**src/rtl/dioptase_fetch_pkg.sv**
```systemverilog
// Shared definitions for the Dioptase instruction-fetch front end.
//   EXC_FETCH_MISALIGNED : fetch exception code for a PC with nonzero low bits
//   fetch_entry_t        : one fetched instruction {instr, pc, exc}
//   fetch_depth()        : return-queue depth for a given memory latency
//   fetch_exc()          : fetch exception code derived from the PC low bits
package dioptase_fetch_pkg;

    localparam logic [7:0] EXC_FETCH_MISALIGNED = 8'h82;

    typedef struct packed {
        logic [31:0] instr;
        logic [31:0] pc;
        logic [7:0]  exc;
    } fetch_entry_t;

    // One slot per in-flight read plus one, so a full pipe can still drain
    // while the head is held by decode.
    function automatic int unsigned fetch_depth(input int unsigned mem_latency);
        return mem_latency + 1;
    endfunction

    function automatic logic [7:0] fetch_exc(input logic [1:0] pc_low);
        return (pc_low != 2'b00) ? EXC_FETCH_MISALIGNED : 8'h00;
    endfunction

endpackage

```
**src/rtl/fetch_queue.sv**
```systemverilog
// Circular FIFO holding returned instruction words until decode takes them.
// Ports:
//   clk, rst_n  : clock, asynchronous active-low reset
//   clear       : drop all entries (has priority over push/pop)
//   push        : write push_entry at the tail
//   push_entry  : entry to write
//   pop         : retire the head entry
//   head_entry  : storage at the head pointer (meaningful only when count != 0)
//   count       : number of valid entries
module fetch_queue
    import dioptase_fetch_pkg::*;
#(
    parameter int unsigned DEPTH = 3,
    parameter int unsigned CNT_W = $clog2(DEPTH + 1)
) (
    input  logic             clk,
    input  logic             rst_n,
    input  logic             clear,
    input  logic             push,
    input  fetch_entry_t     push_entry,
    input  logic             pop,
    output fetch_entry_t     head_entry,
    output logic [CNT_W-1:0] count
);

    localparam int unsigned PTR_W = (DEPTH > 1) ? $clog2(DEPTH) : 1;

    fetch_entry_t     mem_q [DEPTH];
    fetch_entry_t     mem_d [DEPTH];
    logic [PTR_W-1:0] rd_ptr_q, rd_ptr_d;
    logic [PTR_W-1:0] wr_ptr_q, wr_ptr_d;
    logic [CNT_W-1:0] count_q, count_d;

    // DEPTH need not be a power of two, so pointers wrap explicitly.
    function automatic logic [PTR_W-1:0] ptr_inc(input logic [PTR_W-1:0] p);
        return (p == PTR_W'(DEPTH - 1)) ? '0 : p + PTR_W'(1);
    endfunction

    always_comb begin
        mem_d    = mem_q;
        rd_ptr_d = rd_ptr_q;
        wr_ptr_d = wr_ptr_q;
        count_d  = count_q;
        if (clear) begin
            rd_ptr_d = '0;
            wr_ptr_d = '0;
            count_d  = '0;
        end else begin
            if (push) begin
                mem_d[wr_ptr_q] = push_entry;
                wr_ptr_d        = ptr_inc(wr_ptr_q);
            end
            if (pop) begin
                rd_ptr_d = ptr_inc(rd_ptr_q);
            end
            case ({push, pop})
                2'b10:   count_d = count_q + CNT_W'(1);
                2'b01:   count_d = count_q - CNT_W'(1);
                default: count_d = count_q;
            endcase
        end
    end

    always_ff @(posedge clk or negedge rst_n) begin
        if (!rst_n) begin
            for (int i = 0; i < DEPTH; i++) begin
                mem_q[i] <= '0;
            end
            rd_ptr_q <= '0;
            wr_ptr_q <= '0;
            count_q  <= '0;
        end else begin
            mem_q    <= mem_d;
            rd_ptr_q <= rd_ptr_d;
            wr_ptr_q <= wr_ptr_d;
            count_q  <= count_d;
        end
    end

    assign head_entry = mem_q[rd_ptr_q];
    assign count      = count_q;

    // A push into a full queue without a same-cycle pop means the upstream
    // credit accounting is broken.
    assert property (@(posedge clk) disable iff (!rst_n)
        !(push && !pop && !clear && (count_q == CNT_W'(DEPTH))));

endmodule

```
**src/rtl/fetch_unit.sv**
```systemverilog
// Instruction-fetch front end: owns the PC, issues sequential word reads to a
// fixed-latency memory, tracks in-flight reads in a latency pipe and buffers
// returned words in a credit-protected queue presented to decode.
// Ports:
//   clk, rst_n   : clock, asynchronous active-low reset
//   halt         : no new requests, no consumption (returns still land)
//   stall        : decode holds the head entry
//   redirect     : squash all fetched/in-flight work, restart at redirect_pc
//   redirect_pc  : restart PC
//   mem_re       : read request this cycle
//   mem_addr     : request address (current PC)
//   mem_data     : read data, MEM_LATENCY cycles after its request
//   instr_out    : head instruction (0 on bubble or exception)
//   pc_out       : head PC (0 on bubble)
//   bubble_out   : no valid instruction presented
//   exc_out      : head fetch exception code (0 if none)
module fetch_unit
    import dioptase_fetch_pkg::*;
#(
    parameter int unsigned MEM_LATENCY = 2,
    parameter logic [31:0] RESET_PC    = 32'h0000_0000
) (
    input  logic        clk,
    input  logic        rst_n,
    input  logic        halt,
    input  logic        stall,
    input  logic        redirect,
    input  logic [31:0] redirect_pc,
    output logic        mem_re,
    output logic [31:0] mem_addr,
    input  logic [31:0] mem_data,
    output logic [31:0] instr_out,
    output logic [31:0] pc_out,
    output logic        bubble_out,
    output logic [7:0]  exc_out
);

    localparam int unsigned DEPTH = fetch_depth(MEM_LATENCY);
    localparam int unsigned CNT_W = $clog2(DEPTH + 1);
    localparam int unsigned SUM_W = 4;

    logic [31:0]                  pc_q, pc_d;
    logic [MEM_LATENCY-1:0]       pipe_valid_q, pipe_valid_d;
    logic [MEM_LATENCY-1:0][31:0] pipe_pc_q, pipe_pc_d;
    logic [MEM_LATENCY-1:0][7:0]  pipe_exc_q, pipe_exc_d;

    logic [SUM_W-1:0] inflight;
    logic             bubble;
    logic             pop;
    logic             issue;
    logic             push;
    fetch_entry_t     push_entry;
    fetch_entry_t     head_entry;
    logic [CNT_W-1:0] q_count;

    // Credit check: every in-flight read already owns a queue slot, so a new
    // request is allowed only if in-flight + queued (after this cycle's pop)
    // still leaves room. rst_n gates issue so nothing is requested in reset.
    always_comb begin
        inflight = '0;
        for (int i = 0; i < MEM_LATENCY; i++) begin
            inflight = inflight + SUM_W'(pipe_valid_q[i]);
        end
        bubble = (q_count == '0);
        pop    = !bubble && !stall && !halt && !redirect;
        issue  = rst_n && !halt && !redirect &&
                 ((inflight + SUM_W'(q_count)) < (SUM_W'(DEPTH) + SUM_W'(pop)));
    end

    // The latency pipe shifts unconditionally; a redirect kills every slot,
    // including the one whose data is returning this cycle.
    always_comb begin
        pipe_valid_d  = '0;
        pipe_pc_d     = pipe_pc_q;
        pipe_exc_d    = pipe_exc_q;
        pipe_valid_d[0] = issue;
        pipe_pc_d[0]    = pc_q;
        pipe_exc_d[0]   = fetch_exc(pc_q[1:0]);
        for (int i = 1; i < MEM_LATENCY; i++) begin
            pipe_valid_d[i] = pipe_valid_q[i-1] && !redirect;
            pipe_pc_d[i]    = pipe_pc_q[i-1];
            pipe_exc_d[i]   = pipe_exc_q[i-1];
        end

        push             = pipe_valid_q[MEM_LATENCY-1] && !redirect;
        push_entry.pc    = pipe_pc_q[MEM_LATENCY-1];
        push_entry.exc   = pipe_exc_q[MEM_LATENCY-1];
        push_entry.instr = (pipe_exc_q[MEM_LATENCY-1] != 8'h00) ? 32'h0 : mem_data;

        if (redirect) begin
            pc_d = redirect_pc;
        end else if (issue) begin
            pc_d = pc_q + 32'd4;
        end else begin
            pc_d = pc_q;
        end
    end

    always_ff @(posedge clk or negedge rst_n) begin
        if (!rst_n) begin
            pc_q         <= RESET_PC;
            pipe_valid_q <= '0;
            pipe_pc_q    <= '0;
            pipe_exc_q   <= '0;
        end else begin
            pc_q         <= pc_d;
            pipe_valid_q <= pipe_valid_d;
            pipe_pc_q    <= pipe_pc_d;
            pipe_exc_q   <= pipe_exc_d;
        end
    end

    fetch_queue #(
        .DEPTH (DEPTH),
        .CNT_W (CNT_W)
    ) u_queue (
        .clk        (clk),
        .rst_n      (rst_n),
        .clear      (redirect),
        .push       (push),
        .push_entry (push_entry),
        .pop        (pop),
        .head_entry (head_entry),
        .count      (q_count)
    );

    assign mem_re     = issue;
    assign mem_addr   = pc_q;
    assign bubble_out = bubble;
    assign instr_out  = bubble ? 32'h0 : head_entry.instr;
    assign pc_out     = bubble ? 32'h0 : head_entry.pc;
    assign exc_out    = bubble ? 8'h00 : head_entry.exc;

endmodule

```
**config.mk**
```make
export PLATFORM = asap7
export DESIGN_NAME = fetch_unit
export DESIGN_NICKNAME = d
export VERILOG_FILES = /design/src/rtl/dioptase_fetch_pkg.sv /design/src/rtl/fetch_queue.sv /design/src/rtl/fetch_unit.sv
export SDC_FILE = /design/constraint.sdc
export NUM_CORES = 1
export LEC_CHECK = 0
export BUFFER_PORTS_ARGS = -buffer_cell BUFx2_ASAP7_75t_R
export CORE_MARGIN = 1
export CORE_UTILIZATION = 45
export CORNER = BC
export CTS_CLUSTER_SIZE = 8
export DETAILED_ROUTE_END_ITERATION = 8
export PLACE_DENSITY = 0.66
export RECOVER_POWER = 50
export SYNTH_ARGS = -nofsm -noshare
export SYNTH_HDL_FRONTEND = slang
export SYNTH_SLANG_ARGS = --single-unit
export TNS_END_PERCENT = 1
```
**constraint.sdc**
```tcl
# times in ps, capacitances in fF
create_clock -name clk -period 310 [get_ports clk]
set_input_delay 15.5 -clock clk [delete_from_list [all_inputs] [get_ports clk]]
set_output_delay 15.5 -clock clk [all_outputs]
set_load 5 [all_outputs]
```
After elaboration in Yosys (flattened, before gate mapping). Cells that the tools add are included.

Add/sub/neg operators: 8. $lt $le $gt $ge: 4. Equal/unequal tests: 4. Muxes and demuxes: 21. Bitwise gates (word level): 3. Reductions and logical operators: 21.

Operators with widths (number): bitwise mux 216 bit (1); two-way mux 72 bit (3); two-way mux 32 bit (5); binary-select mux 72 bit (select 2 bit) (1); demux 72 bit (select 2 bit) (1); adder 32 x 3 -> 32 bit (second input constant) (1); two-way mux 8 bit (2); two-way mux 2 bit (7); logical AND 1 bit (9); nonzero test 2 bit (4); nonzero test 8 bit (1); adder 2 x 1 -> 2 bit (second input constant) (3); == test 2 bit (second input constant) (3); >= comparator 3 bit (second input constant) (2); inverter 2 -> 3 bit (2); logical NOT 1 bit (4); case mux 2 bit (2 select lines) (1); adder 2 x 1 -> 3 bit (first input constant) (1); adder 2 x 2 -> 3 bit (1); < comparator 3 x 1 -> 1 bit (second input constant) (1); < comparator 3 bit (1); nonzero test 3 bit (1); adder 1 x 1 -> 2 bit (1); == test 2 x 1 -> 1 bit (second input constant) (1); 4 further kinds (4).

Flip-flop bits (word level): 336. Bits of input ports: 69. Logic and storage cells: 79.

Logic depth before layout (Yosys ltp). Gate-level depths: netlist of run 1.

Depth in word-level cells: 10. Gate-level depth with buffers: 9. Gate-level depth less buffers: 7.

Modules after synthesis. From an unflattened synthesis of run 1, not the netlist that was laid out.

Cell total of the unflattened synthesis: 1660. Area total of the unflattened synthesis: 240.351 µm².

Modules (own cells, without submodules): fetch_queue (times used 1, cells each 1128, area an instance 166.649 µm², sequential area each 84.156 µm²); fetch_unit (times used 1, cells each 532, area an instance 73.702 µm², sequential area each 37.908 µm²).

Worst setup path after synthesis of run 1. OpenSTA, ideal clock, no wires.

Path kind: reg-to-reg. Start: register pipe_valid_q[0]. End: register pc_q[13], in the netlist mem_addr[13]. Setup time: 14.8 ps. Arrival time: 240.5 ps. Required time: 295.2 ps. Slack: 54.7 ps. Cell stages (with the launch flop): 9. Path buffers: 1. Clock period less this slack: 255.3 ps. Cell sequence: DFFASRHQNx1 -> FAx1 -> AND2x2 -> AOI211x1 -> NAND2x2 -> INVx2 -> BUFx3 -> AOI21x1 -> OA222x2.

Cells in the longest elaborated chain, start to end: 5.

Ends and longest elaborated chain: start: declaration (line fetch_unit.sv:43) `logic [MEM_LATENCY-1:0] pipe_valid_q, pipe_valid_d;`; start signal: assignment (line fetch_unit.sv:107) `pipe_valid_q <= pipe_valid_d;`; adder 1 x 1 -> 2 bit (line fetch_unit.sv:62) `inflight = inflight + SUM_W'(pipe_valid_q[i]);`; adder 2 x 2 -> 3 bit (line fetch_unit.sv:67) `((inflight + SUM_W'(q_count)) < (SUM_W'(DEPTH) + SUM_W'(pop)));`; < comparator 3 bit (line fetch_unit.sv:67); logical AND 1 bit (line fetch_unit.sv:66) `issue = rst_n && !halt && !redirect &&`; net mem_re (line fetch_unit.sv:29) `output logic mem_re,`; nonzero test 2 bit (no line); end signal: assignment (line fetch_unit.sv:106) `pc_q <= pc_d;`; end: declaration (line fetch_unit.sv:42) `logic [31:0] pc_q, pc_d;`.

The timed path passes the listed nets, and every way through them passes these cells. A chain may end at the register's enable or synchronous reset.

Final worst setup path of run 1.
Start: register u_queue.rd_ptr_q[0]. End: output port instr_out[19].

Cells in the longest elaborated chain, start to end: 5.

Ends and longest elaborated chain: start: declaration (line fetch_queue.sv:30) `logic [PTR_W-1:0] rd_ptr_q, rd_ptr_d;`; start signal: assignment (line fetch_queue.sv:74) `rd_ptr_q <= rd_ptr_d;`; inverter 2 -> 3 bit (not written as such) (line fetch_queue.sv:80) `assign head_entry = mem_q[rd_ptr_q];`; binary-select mux 72 bit (select 2 bit) (line fetch_queue.sv:80); two-way mux 72 bit (not written as such) (2 in a row) (line fetch_queue.sv:80); two-way mux 32 bit (line fetch_unit.sv:130) `assign instr_out = bubble ? 32'h0 : head_entry.instr;`; end: declaration (line fetch_unit.sv:32) `output logic [31:0] instr_out,`.

Every way passes these cells. The select of a mux whose other input is x is not followed.

==> run metrics, run 1 <==
CTS Root Cell=BUFx8; Via density=6.79; maximum vdd drop=5.84 mV; GRT M2 Usage=24.0%; worst skew pair latency=70 ps; largest net degree at the start of global routing=114; Worst-path clk slew=8 ps; worst path cell trace=BUFx3, BUFx6f, OA211x2, OA21x2, BUFx2; drt drc=0; Yosys reg bits=301; Tmin final=306 ps; status=finished, violations left; pwr/cell area=14600 nW/um^2; routed len/inst=2.11 um; Buffers & Inverters on Critical Path=3; Req. time, crit path=295 ps; worst slew pin tran=347 ps; DP HPWL=2950 um; wire length on M2=1750 um; Die X=23.9 um; reg2reg end=mem_addr[15]; crit-path max FO=70; period utilization=98.7%; Worst R2R Path Depth=8; DRT Wirelength=4800 um; I/O pin cnt=175; Area Overhead vs Synth=24.8%; synth unique cells=36; largest family of logic cells by synthesized area=compound AO/OA/AOI/OAI gates; HP Class=in2reg; GR Util M3=21.3%; failing checks=max-slew violations; hold worst-path end=mem_addr[11]; drt initial violations=336; complex-gate fraction of the synthesized area=19.8%; Worst Skew=6.98 ps; Synth Cell Area=217 sq um; slowest stage cell, crit path=DFFASRHQNx1; endpoints failing hold=0; M3 routed WL=2400 um; TritonCTS buffer count=43; Critical Path End Type=output port; register-to-register setup slack=33 ps; gr usage total=10.2%; max-cap violation count=0; # diodes=0; adder-cell share of the synthesized area=0.0942%; pre-CTS setup slack=35.0 ps; number of I/O port buffers=168; commonest non-fill, non-tap cell in the layout=BUFx2; vias post-DR=15500; grt M4 use=2.85%; multi-input logic area=84.6 sq um; Hold Path Cell Cnt=5; Max Fclk=3.27 GHz; CP max stage delay=57 ps; TNS Setup=0 ps; global routing's busiest layer=M2; yosys warns=1; crit path kind=reg2out; Core Area=472 sq um; sequential area share after synthesis=52.7%; Syn Area/Cell=0.147 sq um; Max Slew Vio Count=63; GRT overflow=0; fraction of the mapped netlist area in simple logic gates=18.6%; start point of the worst hold path=redirect_pc[11]; drt first pass iters=4; Worst R2R Start=pipe_valid_q[0]; share of layout cells above drive strength 1=39.8%; number of global-route vias before repair=14300; Final GP Congestion=0.557; first-pass GRT wire length=7550 um; Final WS setup=3.92 ps; H-tree levels=2; cell count after synthesis=1478; Clock Tree Buf Depth=3; Nets=2186; M4 WL=506 um; CTS tree=done; final setup vio count=0; placed cell area=240 sq um; leak pwr=144 nW; fill count=2450; delay-heaviest family, CP=compound AO/OA/AOI/OAI gates; max_slew headroom=-8.53%; crit path from=u_queue.rd_ptr_q[0]; xor and xnor area share after synthesis=0.444%; most frequent cells in the layout=BUFx2, DFFASRHQNx1, TIEHIx1, INVx1, AND2x2; clk sinks=301; FP Rows=80; RSZ-0062 raised after global routing=yes; Worst Path Arrival=291 ps; Die Ht=23.9 um; FF+latch area=114 sq um; Startpoint Class=flop; Final Cell Area=270 sq um; die area=573 sq um; antenna-violating nets left=0; initial core utilization=45.8%
## state kept, by name (all words and copies together), names as in the netlist
register / cells
pipe_valid_q: 2
mem_addr: 32
pipe_exc_q: 1
pipe_exc_d: 1
u_queue.wr_ptr_q: 2
u_queue.mem_q: 195
u_queue.count: 2
u_queue.rd_ptr_q: 2
pipe_pc_q: 32
pipe_pc_d: 32
## area by class of cell
cell class | instances | share of cell area, %
repair buffers | 429 | 12.0
clock inverters | 1 | 0.0539
flip-flops and latches | 301 | 42.2
clock buffers | 44 | 4.92
multi-input cells | 862 | 31.3
well taps | 160 | 1.73
inverters | 172 | 2.80
tie cells | 307 | 4.97
## what timing repair did
| action | in CTS | in global routing |
|---|---|---|
| endpoints found under the setup margin | 1 | 22 |
| setup buffers | 1 | 1 |
| gates resized for setup | 3 | 2 |
| endpoints found under the hold margin | 196 | 16 |
| pin swaps | 0 | 1 |
| hold buffers | 227 | 1 |
## worst register-to-register path, delay by kind of cell (launching register included)
kind,cells,stage delay (ps)
fa+ha+maj,1,46
flops,1,53
compound gates,2,67
buf+inv,3,56
simple gates,2,49
## worst max-delay path by stage
stage / to / slack (ps) / depth (start not counted)
2_1_floorplan: mem_addr[13] / 55 / 8
3_3_place_gp: mem_addr[2] / 40 / 7
3_5_place_dp: mem_addr[2] / 35 / 7
4_1_cts: mem_re / 5 / 6
5_1_grt: mem_re / -3 / 6
6_report: instr_out[19] / 4 / 5
## through the flow
stage                     power (mW)  instances  hold WS [ps]  util [%]
after global routing            4.05       2276         0.138      57.2
final                           3.93       2276          3.88      57.2
after floorplan                 1.93       1783         -1.40         -
after CTS                       3.95       2273         0.133      57.2
after detailed placement        2.04       2000          18.1      50.8
after global placement          2.03       2000          18.8      50.8
## cell usage after synthesis (all sizes together)
| cell | number | share of area (%) |
|---|---|---|
| AND3 | 32 | 1.3 |
| AO21 | 113 | 4.6 |
| OR3 | 19 | 0.77 |
| BUF | 141 | 4.8 |
| AND4 | 5 | 0.24 |
| AOI221 | 4 | 0.38 |
| AND5 | 1 | 0.054 |
| AO221 | 2 | 0.13 |
| NOR2 | 100 | 4.0 |
| OA222 | 5 | 0.40 |
| OR2 | 11 | 0.44 |
| AOI21 | 69 | 3.7 |
| AO32 | 4 | 0.22 |
| OA221 | 1 | 0.11 |
| OA21 | 113 | 5.3 |
| INV | 172 | 3.5 |
| OAI22 | 5 | 0.34 |
| OA211 | 75 | 4.0 |
| OR5 | 3 | 0.16 |
| AO22 | 1 | 0.061 |
| FA | 1 | 0.094 |
| DFFASRHQN | 301 | 53 |
| TIEHI | 1 | 0.020 |
| AO211 | 1 | 0.11 |
| AND2 | 147 | 5.9 |
| AOI211 | 1 | 0.081 |
| NAND2 | 119 | 4.8 |
| TIELO | 1 | 0.020 |
| OAI21 | 7 | 0.38 |
| XNOR2 | 6 | 0.44 |
| OR4 | 17 | 0.81 |
## metal layers
metal  vias up  part of all wire [%]
M6           0                     0
M3         913                    50
M1        5712                     -
M2        8665                    36
M5           0                   3.1
M4         166                    11
M7           -                     0
## cell families after synthesis
| group | after synthesis |
|---|---|
| simple gates | 454 |
| compound gates | 401 |
| buf+inv | 313 |
| flops | 301 |
| xor+xnor | 6 |
| other cells | 2 |
| fa+ha+maj | 1 |
## report_power, final
group          switching [mW]  internal [mW]  total, mW
sequential              0.122           1.32       1.44
clock                   0.626           1.21       1.84
combinational           0.316          0.341      0.656
Power figures use the tool's default switching activity.
==> run 2, diff against run 1 <==
- SETUP_SLACK_MARGIN: not set -> 40.0
==> run metrics, run 2 (same netlist as run 1, synthesis figures left out) <==
DRT Wirelength=4970 um (+3.6%); Worst Path Arrival=319 ps (+29 ps); Power, Total=3.95 mW (+0.27%); Hold Path Cell Cnt=5 (unchanged); Core Area=472 sq um (unchanged); commonest non-fill, non-tap cell in the layout=BUFx2; Die X=23.9 um (unchanged); Max Fclk=2.99 GHz (-8.6%); I/O pin cnt=175 (unchanged); Worst R2R Start=pipe_valid_q[0]; Final WS setup=-25.0 ps (-28.9 ps); vias post-DR=15700 (+1.8%); Clock Tree Buf Depth=3 (unchanged); most frequent cells in the layout=BUFx2, DFFASRHQNx1, TIEHIx1, INVx1, AND2x2; initial core utilization=45.8% (unchanged); HP Class=in2reg; Tmin final=335 ps (+28.9 ps); Final GP Congestion=0.557 (unchanged); Nets=2202 (+0.73%); pre-CTS setup slack=35.0 ps (unchanged); Max Slew Vio Count=174 (+180%); clk sinks=301 (unchanged); antenna-violating nets left=0 (unchanged); final setup vio count=36 (+36); Area Overhead vs Synth=26.5%; slowest stage cell, crit path=OA211x2; RSZ-0062 raised after global routing=yes; max reg flops=195 (unchanged); drt first pass iters=4 (unchanged); die area=573 sq um (unchanged); DP Cell Count=2000 (unchanged); Req. time, crit path=295 ps (about the same); # diodes=0 (unchanged); Worst-path clk slew=8 ps (about the same); Worst Skew=6.50 ps (-0.486 ps); CTS tree=done; max-cap violation count=1 (+1); Buffers & Inverters on Critical Path=2 (-1); H-tree levels=2 (unchanged); CP max stage delay=76 ps (+20 ps); status=finished, violations left; endpoints failing hold=0 (unchanged); pwr/cell area=14400 nW/um^2 (-1.0%); period utilization=108% (+9.3 points); Final Instance Count excl. Fillers=2292 (+0.70%); crit path kind=reg2out; start point of the worst hold path=redirect_pc[11]; FP Rows=80 (unchanged); worst skew pair latency=70 ps (about the same); DP HPWL=2950 um (unchanged); hold worst-path end=mem_addr[11]; max_slew headroom=-37.7% (-29 points); leak pwr=151 nW (+4.9%); worst path cell trace=BUFx5, OA211x2, OA21x2, BUFx2; Worst R2R Path Depth=8 (unchanged); Critical Path End Type=output port; CTS Root Cell=BUFx8; delay-heaviest family, CP=compound AO/OA/AOI/OAI gates; gr usage total=10.3% (+0.040 points); fill count=2435 (-0.61%); worst slew pin tran=441 ps (+93.3 ps); Via density=6.86 (+1.0%); routed len/inst=2.17 um (+2.8%); largest net degree at the start of global routing=114 (unchanged); register-to-register setup slack=40 ps (+7 ps); GRT overflow=0 (unchanged); maximum vdd drop=6.02 mV (+3.1%); Die Ht=23.9 um (unchanged); share of layout cells above drive strength 1=40.4% (+0.59 points); drt initial violations=340 (+1.2%); Biggest register=u_queue.mem_q; first-pass GRT wire length=7580 um (+0.36%); drt drc=0 (unchanged); number of I/O port buffers=168 (unchanged); number of global-route vias before repair=14400 (+0.47%); TritonCTS buffer count=43 (unchanged); crit-path max FO=67 (-4.3%); reg2reg end=mem_addr[15]; Startpoint Class=flop; failing checks=max-capacitance violations, max-slew violations, negative setup slack
==> run 2: cell count changes in the layout (fill, tap and decap cells not counted) <==
cell	previous run	this run
BUFx3	20	25
BUFx16f	38	41
NAND2x1	115	112
BUFx8	5	8
BUFx4f	0	4
BUFx6f	8	20
BUFx2	400	387
NAND2x2	4	7
INVx2	0	1
BUFx5	0	1
==> run 2: worst reg2reg max path, stage by stage, from the launching register on <==
cell	delay [ps]
DFFASRHQNx1	48
FAx1	46
AND2x2	24
AOI211x1	22
NAND2x2	15
BUFx3	18
BUFx3	25
OR4x1	35
OA211x2	29
==> run 2: worst max-delay path by stage <==
stage	start	end	slack, ps	depth (start not counted)
floorplan	pipe_valid_q[0]	mem_addr[13]	55	8
global placement	pipe_valid_q[0]	mem_addr[2]	40	7
detailed placement	pipe_valid_q[0]	mem_addr[2]	35	7
CTS	pipe_valid_q[0]	mem_re	39	6
global route	u_queue.rd_ptr_q[1]	pc_out[19]	-24	4
finish	u_queue.rd_ptr_q[1]	pc_out[18]	-25	4
==> run 2: layout make-up <==
| class | count | area, sq um | share of cell area, % |
|---|---|---|---|
| tie | 307 | 13.4 | 4.90 |
| multi-input combinational | 862 | 84.8 | 31.0 |
| timing repair inverter | 1 | 0.0583 | 0.0213 |
| inverter | 172 | 7.58 | 2.77 |
| tap | 160 | 4.67 | 1.70 |
| clock buffer | 44 | 13.3 | 4.85 |
| sequential | 301 | 114 | 41.7 |
| timing repair buffer | 444 | 35.8 | 13.1 |
| clock inverter | 1 | 0.146 | 0.0532 |
==> run 2: what timing repair did <==
| action | CTS | global route |
|---|---|---|
| pin swaps | 6 | 11 |
| hold endpoints to repair | 196 | 6 |
| hold buffers | 227 | 1 |
| resized for setup | 16 | 41 |
| setup endpoints to repair | 86 | 75 |
| setup buffers | 8 | 3 |
| gates cloned | 1 | 7 |
==> run 2: routing by layer <==
| layer | global-route usage, % | routed length, um | vias up | part of all wire [%] |
|---|---|---|---|---|
| M7 | 0 | 0 | - | 0 |
| M6 | 0 | 2 | 0 | 0.040 |
| M1 | - | - | 5744 | - |
| M4 | 2.93 | 570 | 163 | 11 |
| M2 | 24.0 | 1770 | 8764 | 36 |
| M3 | 21.4 | 2480 | 1053 | 50 |
| M5 | 2.01 | 148 | 3 | 3.0 |
==> run 2: power breakdown <==
group | switching, mW | leakage [nW] | internal, mW
Combinational | 0.318 | 103 | 0.346
Sequential | 0.123 | 34.5 | 1.32
Clock | 0.627 | 13.5 | 1.21
Total | 1.07 | 151 | 2.88
==> run 2: metrics by stage <==
stage / TNS (ps) / hold WS, ps / util, % / area (sq um)
after global placement: 0 / 18.8 / 50.8 / 240
after detailed placement: 0 / 18.1 / 50.8 / 240
after global routing: -608 / 0.138 / 58.0 / 274
after CTS: 0 / 0.121 / 57.4 / 271
after floorplan: 0 / -1.40 / - / 230
final: -563 / 3.69 / 58.0 / 274
